==> src/rtl/arb_mux_rr.sv <==
// arb_mux_rr: registered N-channel request mux with valid/ready handshake.
// Fixed-select (mode=1) or round-robin (mode=0) grant, one output register.
//
// Ports:
//   clk, rst_n        clock, async active-low reset
//   in_data           N channels of WIDTH bits, ch i at [i*WIDTH +: WIDTH]
//   in_valid/ready    per-channel handshake
//   mode, sel         0 = round-robin, 1 = fixed channel sel
//   flush             drop the output item, accept nothing this cycle
//   out_data/src      registered item and the channel it came from
//   out_valid/ready   output handshake
module arb_mux_rr #(
  parameter int WIDTH = 16,
  parameter int N     = 5,
  parameter int SELW  = 3
) (
  input  logic                 clk,
  input  logic                 rst_n,
  input  logic [N*WIDTH-1:0]   in_data,
  input  logic [N-1:0]         in_valid,
  output logic [N-1:0]         in_ready,
  input  logic                 mode,
  input  logic [SELW-1:0]      sel,
  input  logic                 flush,
  output logic [WIDTH-1:0]     out_data,
  output logic [SELW-1:0]      out_src,
  output logic                 out_valid,
  input  logic                 out_ready
);

  typedef enum logic {
    EMPTY = 1'b0,
    FULL  = 1'b1
  } state_t;

  state_t            r_state;
  logic [WIDTH-1:0]  r_data;
  logic [SELW-1:0]   r_src;
  logic [SELW-1:0]   r_ptr;

  logic [WIDTH-1:0]  w_ch [N];
  logic              w_rr_hit;
  logic [SELW-1:0]   w_rr_idx;
  logic              w_fx_hit;
  logic              w_gnt_hit;
  logic [SELW-1:0]   w_gnt_idx;
  logic              w_accept;
  logic              w_take;
  logic [SELW:0]     w_cand;

  always_comb begin
    for (int i = 0; i < N; i++) begin
      w_ch[i] = in_data[i*WIDTH +: WIDTH];
    end
  end

  // Round-robin: search ptr+1, ptr+2, ... wrapping modulo N.
  // The extra bit in w_cand holds ptr+k before the wrap.
  always_comb begin
    w_rr_hit = 1'b0;
    w_rr_idx = '0;
    w_cand   = '0;
    for (int k = 1; k <= N; k++) begin
      w_cand = {1'b0, r_ptr} + (SELW+1)'(k);
      if (w_cand >= (SELW+1)'(N)) begin
        w_cand = w_cand - (SELW+1)'(N);
      end
      if (!w_rr_hit && in_valid[w_cand[SELW-1:0]]) begin
        w_rr_hit = 1'b1;
        w_rr_idx = w_cand[SELW-1:0];
      end
    end
  end

  // Out-of-range sel grants nothing.
  always_comb begin
    w_fx_hit = 1'b0;
    if (int'(sel) < N) begin
      w_fx_hit = in_valid[sel];
    end
  end

  always_comb begin
    w_gnt_hit = 1'b0;
    w_gnt_idx = '0;
    unique case (1'b1)
      mode: begin
        w_gnt_hit = w_fx_hit;
        w_gnt_idx = sel;
      end
      !mode: begin
        w_gnt_hit = w_rr_hit;
        w_gnt_idx = w_rr_idx;
      end
      default: begin
        w_gnt_hit = 1'b0;
        w_gnt_idx = '0;
      end
    endcase
  end

  assign w_accept = !flush && (r_state == EMPTY || out_ready);
  assign w_take   = w_accept && w_gnt_hit;

  always_comb begin
    in_ready = '0;
    if (rst_n && w_take) begin
      in_ready[w_gnt_idx] = 1'b1;
    end
  end

  always_ff @(posedge clk or negedge rst_n) begin
    if (!rst_n) begin
      r_state <= EMPTY;
      r_data  <= '0;
      r_src   <= '0;
      r_ptr   <= SELW'(N-1);
    end else if (flush) begin
      r_state <= EMPTY;
    end else if (w_take) begin
      r_state <= FULL;
      r_data  <= w_ch[w_gnt_idx];
      r_src   <= w_gnt_idx;
      if (!mode) begin
        r_ptr <= w_gnt_idx;
      end
    end else if (out_ready) begin
      r_state <= EMPTY;
    end
  end

  assign out_valid = (r_state == FULL);
  assign out_data  = r_data;
  assign out_src   = r_src;

endmodule

==> config.mk <==
export PLATFORM = asap7
export DESIGN_NAME = arb_mux_rr
export DESIGN_NICKNAME = d
export VERILOG_FILES = /design/src/rtl/arb_mux_rr.sv
export SDC_FILE = /design/constraint.sdc
export NUM_CORES = 1
export LEC_CHECK = 0
export BUFFER_PORTS_ARGS = -buffer_cell BUFx4_ASAP7_75t_R
export CAP_MARGIN = 5
export CORE_MARGIN = 2
export CORE_UTILIZATION = 44
export CORNER = BC
export DETAILED_ROUTE_END_ITERATION = 7
export GPL_TIMING_DRIVEN = 1
export PLACE_DENSITY = 0.73
export SLEW_MARGIN = 10
export SYNTH_ARGS = -nofsm -noshare
export SYNTH_HDL_FRONTEND = slang
export SYNTH_SLANG_ARGS = --single-unit
==> constraint.sdc <==
# times in ps, capacitances in fF
create_clock -name clk -period 456 [get_ports clk]
set_input_delay 91.2 -clock clk [delete_from_list [all_inputs] [get_ports clk]]
set_output_delay 91.2 -clock clk [all_outputs]
set_load 2 [all_outputs]
==> results of run 1 <==
-- cell usage after synthesis, types with 2 or more instances --
cell type,n,share of area
DFFASRHQNx1,23,0.22
NOR2x2,2,0.0073
OA31x2,11,0.060
AO221x1,3,0.011
AO22x1,12,0.040
BUFx6f,6,0.022
NOR2x1,5,0.011
AND3x1,11,0.024
AO32x1,15,0.044
XNOR2x2,2,0.0081
OA21x2,26,0.067
OAI21x1,6,0.018
BUFx3,6,0.013
AOI21x1,3,0.0088
AND2x2,64,0.14
AOI211x1,5,0.022
OR3x1,9,0.020
OR4x1,4,0.010
OA222x2,5,0.022
OR2x2,3,0.0066
INVx1,34,0.037
AO21x1,27,0.059
NAND2x1,22,0.048
BUFx2,11,0.020
AND4x1,2,0.0051
-- where the power goes --
part	switching, W	internal (W)
logic	0.000376	0.000380
registers	0.0000222	0.000134
clock network	0.0000245	0.0000239
-- metal layers --
metal	routed length, um	GRT usage
M2	431	0.167
M3	535	0.146
M4	126	0.0192
M5	106	0.0420
M6	0	0
M7	0	0
-- per-stage QoR --
step           utilization  total power [W]
6_report             0.622         0.000961
5_1_grt              0.622         0.000998
4_1_cts              0.619         0.000956
3_5_place_dp         0.614         0.000908
3_3_place_gp         0.614         0.000903
2_1_floorplan            -         0.000784
-- cell families after synthesis --
kind of cell / count (synthesis) / synth area share
other: 1 / 0.00110
buffers and inverters: 59 / 0.0974
AOI/OAI and AO/OA: 120 / 0.380
and+or+nand+nor: 127 / 0.291
xor gates and xnor gates: 3 / 0.0121
DFF: 23 / 0.219
-- path summary, 6_finish.rpt --
kind                             from           end  slack, ps  depth (start not counted)
hold / removal             out_src[2]    out_src[2]         49                          2
hold reg to reg            out_src[2]    out_src[2]         49                          2
max in group asynchronous       rst_n      r_ptr[2]        364                          1
setup / recovery             r_ptr[1]   in_ready[0]         11                         11
min in group asynchronous       rst_n  out_data[13]         54                          1
setup reg to reg             r_ptr[0]  out_data[10]         78                         12
-- flip-flops by register name, indices dropped and copies added, names as in the netlist --
name	count
out_data	16
out_src	3
r_ptr	3
out_valid	1
-- worst max-delay path, cell delays in order, from the launching register on --
cell,delay [ps]
DFFASRHQNx1,50
BUFx4f,25
NAND2x1,22
OR3x1,15
AND4x2,32
AOI21x1,14
OR4x1,37
OR3x1,27
AO22x2,29
AND2x4,24
AND3x1,15
BUFx4,19
-- area by class of cell --
| type | count | area, um^2 | share of cell area |
|---|---|---|---|
| clock buffers | 4 | 0.452 | 0.00837 |
| inverters | 35 | 1.56 | 0.0289 |
| multi-input cells | 250 | 27.2 | 0.505 |
| flip-flops and latches | 23 | 8.72 | 0.162 |
| well taps | 68 | 1.98 | 0.0367 |
| tie cells | 23 | 1.01 | 0.0186 |
| repair buffers | 129 | 13.0 | 0.241 |
-- what timing repair did --
item | CTS | global route
setup buffers | 0 | 2
resized for setup | 0 | 2
setup endpoints to repair | 0 | 4
hold buffers | 0 | 0
==> metrics, run 1 <==
DP Cell Count ~530; Tcrit/Tclk final 0.976; critical setup path kind flip-flop to output pin; Syn Area/Cell between 0.1 and 0.15 um^2; clock latency on the worst-skew pair 36 ps; chip width approximately 14 um; final hold vios 0; chip height around 14 um; sequential share of the synthesized area 0.219; Antenna Violating Nets Remaining 0; total iterations of the first detailed-routing run 3; post-route cell area between 50 and 60 um^2; vias in the first global route about 3,500; aggregate global-route resource usage 0.0766; most frequent cells in the layout BUFx4, AND2x2, INVx1; CTS Buf Count 3; cell area after synthesis 39.8 um^2; ant diodes 0; Synth warnings 1; Starting Density 0.459; Power Dens Cells approximately 18,000 nW/um^2; clk_skew 3.22 ps; CTS root buffer BUFx2; Leakage Power 31.8 nW; Non-Filler Instances 532; Syn-to-layout area delta 35.6%; Seq cells post-synth 23; drt initial violations between 100 and 150; htree depth 1; wire per inst about 2.3 um; Final min period ~450 ps; ys async rst share 1.00; clk slew on worst S/H paths between 30 and 40 ps; VDD IR max roughly 4.3 mV; status finished, final reports clean; Slew @ Worst Pin 66.5 ps; fill cell count about 530; setup TNS 0 ps; io pins approximately 120; final setup fails 0; worst hold path class flip-flop to flip-flop; Max Fanout on Critical Path 20; grt total ovfl 0; Max Clk Rate 2.25 GHz; Setup WS pre-CTS 14.5 ps; Port-buffer cells between 100 and 150; unrepaired setup endpoints after global routing no; final setup margin around 11 ps; via/cell ratio between 7 and 8; largest net degree at the start of global routing 30; fraction of layout cells with a size suffix above 1 0.547; detailed placement HPWL 999 um; Post-DP Area ~53 um^2; Synth Flop Type DFFASRHQNx1; TritonCTS clock tree done; Total Routed Length approximately 1200 um; die area roughly 180 um^2; CTS max path bufs 2; total of max-cap violations 0; WHS 48.9 ps; Critical Path Sink Type output pin; most common cell after layout, fill and taps aside BUFx4; DRC 0; Cells after Synth roughly 330; first-pass GRT wire length between 1500 and 2000 um; Final nets approximately 560; Worst setup SP type flip-flop; normalized max-slew margin 0.792; Worst EP required around 360 ps; max-slew violations 0; synth unique cells 41; Clock Sinks 23; RePlAce Congestion 0.563; crit path DAT 354 ps; core area between 80 and 90 um^2; Std-Cell Rows 34; DR vias approximately 3,700
Power figures use the tool's default switching activity.
==> run 2, diff against run 1 <==
CORE_UTILIZATION = 43   (was 44)
PLACE_DENSITY = 0.72   (was 0.73)
==> metrics, run 2 (synthesis gave the netlist of run 1 again) <==
Std-Cell Rows 35 (+2.9%); drt initial violations 120 (+4.3%); grt total ovfl 0 (unchanged); io pins 118 (unchanged); Syn-to-layout area delta 36.7%; Leakage Power 32.0 nW (+0.88%); WL M3 517 um (-3.4%); DP Cell Count 530 (+0.76%); unrepaired setup endpoints after global routing no; CTS Buf Count 3 (unchanged); max-slew violations 0 (unchanged); Max Fanout on Critical Path 13 (-35%); routed length on M4 127 um (+0.79%); Clock Sinks 23 (unchanged); most frequent cells in the layout BUFx4, AND2x2, INVx1; critical setup path kind flip-flop to output pin; Crit path top cell by count AND2x2; Non-Filler Instances 539 (+1.3%); most common cell after layout, fill and taps aside BUFx4; wire per inst 2.25 um (-0.15%); DR vias 3,744 (+0.027%); WHS 48.9 ps (-0.0139 ps); fraction of layout cells with a size suffix above 1 0.552 (+0.00483); max reg flops 16 (unchanged); final setup fails 0 (unchanged); clk_skew 3.69 ps (+0.467 ps); CTS max path bufs 2 (unchanged); crit path DAT 351 ps (-3 ps); Net Sw Power 0.000426 W (+0.82%); Max Clk Rate 2.26 GHz (+0.72%); DRC 0 (unchanged); Pint 0.000549 W (+1.9%); Setup WS pre-CTS 17.7 ps (+3.17 ps); Final min period 442 ps (-3.19 ps); total iterations of the first detailed-routing run 4 (+1); clock latency on the worst-skew pair 37 ps (about the same); VDD IR max 4.76 mV (+12%); detailed placement HPWL 1000 um (+0.16%); Tcrit/Tclk final 0.969 (-0.00699); Flop pwr share 0.162 (about the same); vias in the first global route 3,426 (-1.4%); normalized max-slew margin 0.781 (-0.0111); clock power share 0.050 (about the same); Slew @ Worst Pin 70.0 ps (+3.54 ps); Combinational Power Share 0.788 (about the same); status finished, final reports clean; largest net degree at the start of global routing 30 (unchanged); final hold vios 0 (unchanged); core area 90.3 um^2 (+4.1%); CTS Hold Bufs 0 (unchanged); first-pass GRT wire length 1810 um (+0.22%); Starting Density 0.441 (-0.0182); TritonCTS clock tree done; die area 186 um^2 (+1.6%); Worst setup SP type flip-flop; Critical Path Sink Type output pin; worst-path cell chain BUFx4f > XOR2x2 > AND2x2 > AOI211x1 > AO221x1 > AND3x1 > AO32x1 > OA21x2 > NOR2x2 > AND2x2 > BUFx4; setup TNS 0 ps (unchanged); Power Dens Cells 17,900 nW/um^2 (+0.56%); Net Sw Frac 0.437 (-0.00263); htree depth 1 (unchanged); Antenna Violating Nets Remaining 0 (unchanged); CTS root buffer BUFx2; Final nets 563 (+0.90%); Layout Utilization 0.603 (-0.0194); worst hold path class flip-flop to flip-flop; ant diodes 0 (unchanged); via/cell ratio 6.95 (-1.3%); chip height 13.6 um (+0.81%); RePlAce Congestion 0.573 (+1.9%); Port-buffer cells 117 (unchanged); Worst EP required 365 ps (about the same); chip width 13.6 um (+0.81%); final setup margin 14.0 ps (+3.19 ps); slowest CP cell DFFASRHQNx1; WL M2 456 um (+5.8%); total of max-cap violations 0 (unchanged); Total Routed Length 1210 um (+1.2%); clk slew on worst S/H paths 30 ps (about the same); CP peak stage delay 55 ps (+5 ps); aggregate global-route resource usage 0.0758 (-0.000859)
==> run 2: power groups by stage <==
stage	combinational (W)	sequential [W]	clock (W)
floorplan	0.000624	0.000160	0
finish	0.000768	0.000158	0.0000489
CTS	0.000749	0.000163	0.0000492
global route	0.000800	0.000160	0.0000509
global placement	0.000744	0.000165	0
detailed placement	0.000747	0.000165	0
==> run 2: what timing repair did <==
item / 4_1_cts / 5_1_grt
setup endpoints to repair: 0 / 4
resized for setup: 0 / 3
setup buffers: 0 / 5
==> run 2: through the flow <==
stage / power [W] / instance area, um^2
after detailed placement: 0.000912 / 53.5
after floorplan: 0.000784 / 40.8
after global routing: 0.00101 / 54.4
after global placement: 0.000908 / 53.5
final: 0.000975 / 54.4
after CTS: 0.000961 / 53.9
==> run 2: final cells by class <==
cell class | count | area, um^2
Tie cell | 23 | 1.01
Inverter | 35 | 1.56
Timing Repair Buffer | 134 | 13.5
Multi-Input combinational cell | 250 | 27.2
Fill cell | 532 | 35.9
Clock buffer | 4 | 0.452
Sequential cell | 23 | 8.72
Tap cell | 70 | 2.04
==> run 2: critical path, delay by kind of cell (launching register included) <==
| family | cells | cell delay, ps |
|---|---|---|
| xor+xnor | 1 | 32 |
| flops | 1 | 55 |
| simple gates | 4 | 65 |
| buf+inv | 2 | 43 |
| compound gates | 4 | 112 |
==> run 2: worst paths after layout <==
path | from | slack (ps) | end | depth (start not counted)
setup / recovery | r_ptr[0] | 14 | in_ready[4] | 11
max in group asynchronous | rst_n | 366 | r_ptr[2] | 1
hold / removal | out_src[0] | 49 | out_src[0] | 2
min in group asynchronous | rst_n | 53 | out_data[12] | 1
setup reg to reg | r_ptr[0] | 79 | out_data[8] | 12
hold reg to reg | out_src[0] | 49 | out_src[0] | 2
==> run 2: routing by layer <==
metal / track usage / vias up / share of wire
M4: 0.0177 / 80 / 0.10
M2: 0.173 / 1947 / 0.38
M3: 0.138 / 282 / 0.43
M6: 0 / 0 / 0
M1: - / 1433 / -
M5: 0.0432 / 2 / 0.092
M7: 0 / - / 0
==> run 3, diff against run 2 <==
--- a/config.mk
+++ b/config.mk
@@ -18,2 +18,3 @@
 export SYNTH_HDL_FRONTEND = slang
 export SYNTH_SLANG_ARGS = --single-unit
+export TNS_END_PERCENT = 20
==> constraint.sdc (replaced) <==
# times in ps, capacitances in fF
create_clock -name clk -period 456 [get_ports clk]
set_input_delay 22.8 -clock clk [delete_from_list [all_inputs] [get_ports clk]]
set_output_delay 22.8 -clock clk [all_outputs]
set_load 2 [all_outputs]
==> metrics, run 3 (synthesis gave the netlist of run 1 again) <==
normalized max-slew margin 0.707 (-0.0743); Starting Density 0.441 (unchanged); Max Fanout on Critical Path 25 (+12); unrepaired setup endpoints after global routing no; total iterations of the first detailed-routing run 4 (unchanged); crit path DAT 419 ps (+68 ps); worst-path cell chain INVx3 > AND2x2 > NOR2x1 > AO221x1 > AND3x1 > AO32x1 > OA21x2 > NOR2x2 > AND2x2 > BUFx4; total of max-cap violations 0 (unchanged); RePlAce Congestion 0.572 (-0.28%); CTS root buffer BUFx2; Final min period 441 ps (-0.549 ps); Setup WS pre-CTS 61.4 ps (+43.7 ps); die area 186 um^2 (unchanged); R2R Setup Slk 64 ps (-14 ps); via/cell ratio 6.95 (about the same); routed length on M4 145 um (+14%); final hold vios 0 (unchanged); Worst EP required 433 ps (+68 ps); WL M3 529 um (+2.3%); critical setup path kind flip-flop to output pin; Syn-to-layout area delta 35.7%; TritonCTS clock tree done; Critical path buffers and inverters 2 (unchanged); Leakage Power 31.7 nW (-1.0%); vias in the first global route 3,443 (+0.50%); Crit path top cell by count AND2x2; chip width 13.6 um (unchanged); hold path startpoint flush; Slew @ Worst Pin 93.8 ps (+23.8 ps); final setup fails 0 (unchanged); Worst Hold Endpoint out_valid; Total Routed Length 1220 um (about the same); htree depth 1 (unchanged); wire per inst 2.28 um (+1.0%); VDD IR max 4.28 mV (-10%); max-slew violations 0 (unchanged); clk slew on worst S/H paths 32 ps (+2 ps); first-pass GRT wire length 1830 um (+0.61%); register area 8.72 um^2 (unchanged); detailed placement HPWL 988 um (-1.2%); clk_skew 3.64 ps (-0.0481 ps); most common cell after layout, fill and taps aside BUFx4; drt initial violations 100 (-17%); final setup margin 14.5 ps (+0.549 ps); WHS 1.81 ps (-47.1 ps); io pins 118 (unchanged); CP peak stage delay 85 ps (+30 ps); Final nets 558 (-0.89%); DRC 0 (unchanged); clock latency on the worst-skew pair 37 ps (about the same); multi-input logic area 27.2 um^2 (unchanged); Tcrit/Tclk final 0.968 (-0.00120); slowest CP cell DFFASRHQNx1; DR vias 3,712 (-0.85%); CTS max path bufs 2 (unchanged); delay-heaviest family, CP simple AND/OR/NAND/NOR gates; Clock Sinks 23 (unchanged); Std-Cell Rows 35 (unchanged); Power Dens Cells 17,800 nW/um^2 (-0.44%); most frequent cells in the layout BUFx4, AND2x2, INVx1; fraction of layout cells with a size suffix above 1 0.547 (-0.00483); R2R Path End out_data[8]; core area 90.3 um^2 (unchanged); grt total ovfl 0 (unchanged); Max Clk Rate 2.27 GHz (+0.12%); ant diodes 0 (unchanged); Worst setup SP type flip-flop; setup TNS 0 ps (unchanged); worst hold path class input port to flip-flop; Antenna Violating Nets Remaining 0 (unchanged); Critical Path Sink Type output pin; WL M2 438 um (-3.9%); largest net degree at the start of global routing 35 (+17%); max reg flops 16 (unchanged); CTS Buf Count 3 (unchanged); aggregate global-route resource usage 0.0766 (+0.000876); status finished, final reports clean; Port-buffer cells 117 (unchanged); worst-case reg-to-reg path depth 10 (-2); Hold Crit Depth 3 (+1); chip height 13.6 um (unchanged); fill cell count 535 (+0.56%); Reg2Reg Launch Point r_ptr[0]
-- run 3: cell count changes in the layout (fill, tap and decap cells not counted) --
cell,delta
BUFx6f,+2
BUFx3,-7
BUFx2,+2
BUFx4f,-1
BUFx5,-1
-- run 3: where the power goes --
part	switching [W]	internal [W]
sequential	0.0000334	0.000134
combinational	0.000365	0.000381
clock	0.0000255	0.0000239
total	0.000423	0.000540
-- run 3: cell type report --
class / instances / share of cell area
clock buffer: 4 / 0.00836
inverter: 35 / 0.0289
multi-input combinational: 250 / 0.503
sequential: 23 / 0.161
tap: 70 / 0.0378
tie: 23 / 0.0186
timing repair buffer: 129 / 0.242
-- run 3: worst max-delay path by stage --
stage	startpoint	endpoint	slack, ps	depth (start not counted)
finish	r_ptr[0]	in_ready[4]	15	10
global route	r_ptr[0]	in_ready[4]	0.2	10
CTS	r_ptr[2]	in_ready[4]	17	10
detailed placement	r_ptr[2]	in_ready[4]	61	10
global placement	r_ptr[2]	in_ready[4]	67	10
floorplan	r_ptr[0]	out_data[0]	134	13
-- run 3: routing by layer --
| metal | share of wire | track usage | vias up |
|---|---|---|---|
| M1 | - | - | 1423 |
| M2 | 0.36 | 0.171 | 1927 |
| M3 | 0.44 | 0.147 | 288 |
| M4 | 0.12 | 0.0182 | 74 |
| M5 | 0.084 | 0.0379 | 0 |
| M6 | 0 | 0 | 0 |
| M7 | 0 | 0 | - |
-- run 3: timing repair --
item / CTS / global route
endpoints found under the hold margin: 23 / 2
endpoints found under the setup margin: 0 / 1
hold buffers: 1 / 1
setup buffers: 0 / 6
gates resized for setup: 0 / 0
-- run 3: worst min-delay path: cells and delay by family --
family / cells / cell delay, ps
AOI/OAI and AO/OA: 1 / 11
buffers and inverters: 2 / 20
-- run 3: through the flow --
stage	util	instance area [um^2]	total power, W	instances
3_5_place_dp	0.585	52.9	0.000896	522
3_3_place_gp	0.585	52.9	0.000891	522
6_report	0.598	54.0	0.000963	534
2_1_floorplan	-	40.8	0.000784	355
4_1_cts	0.591	53.4	0.000945	527
5_1_grt	0.598	54.0	0.000999	534
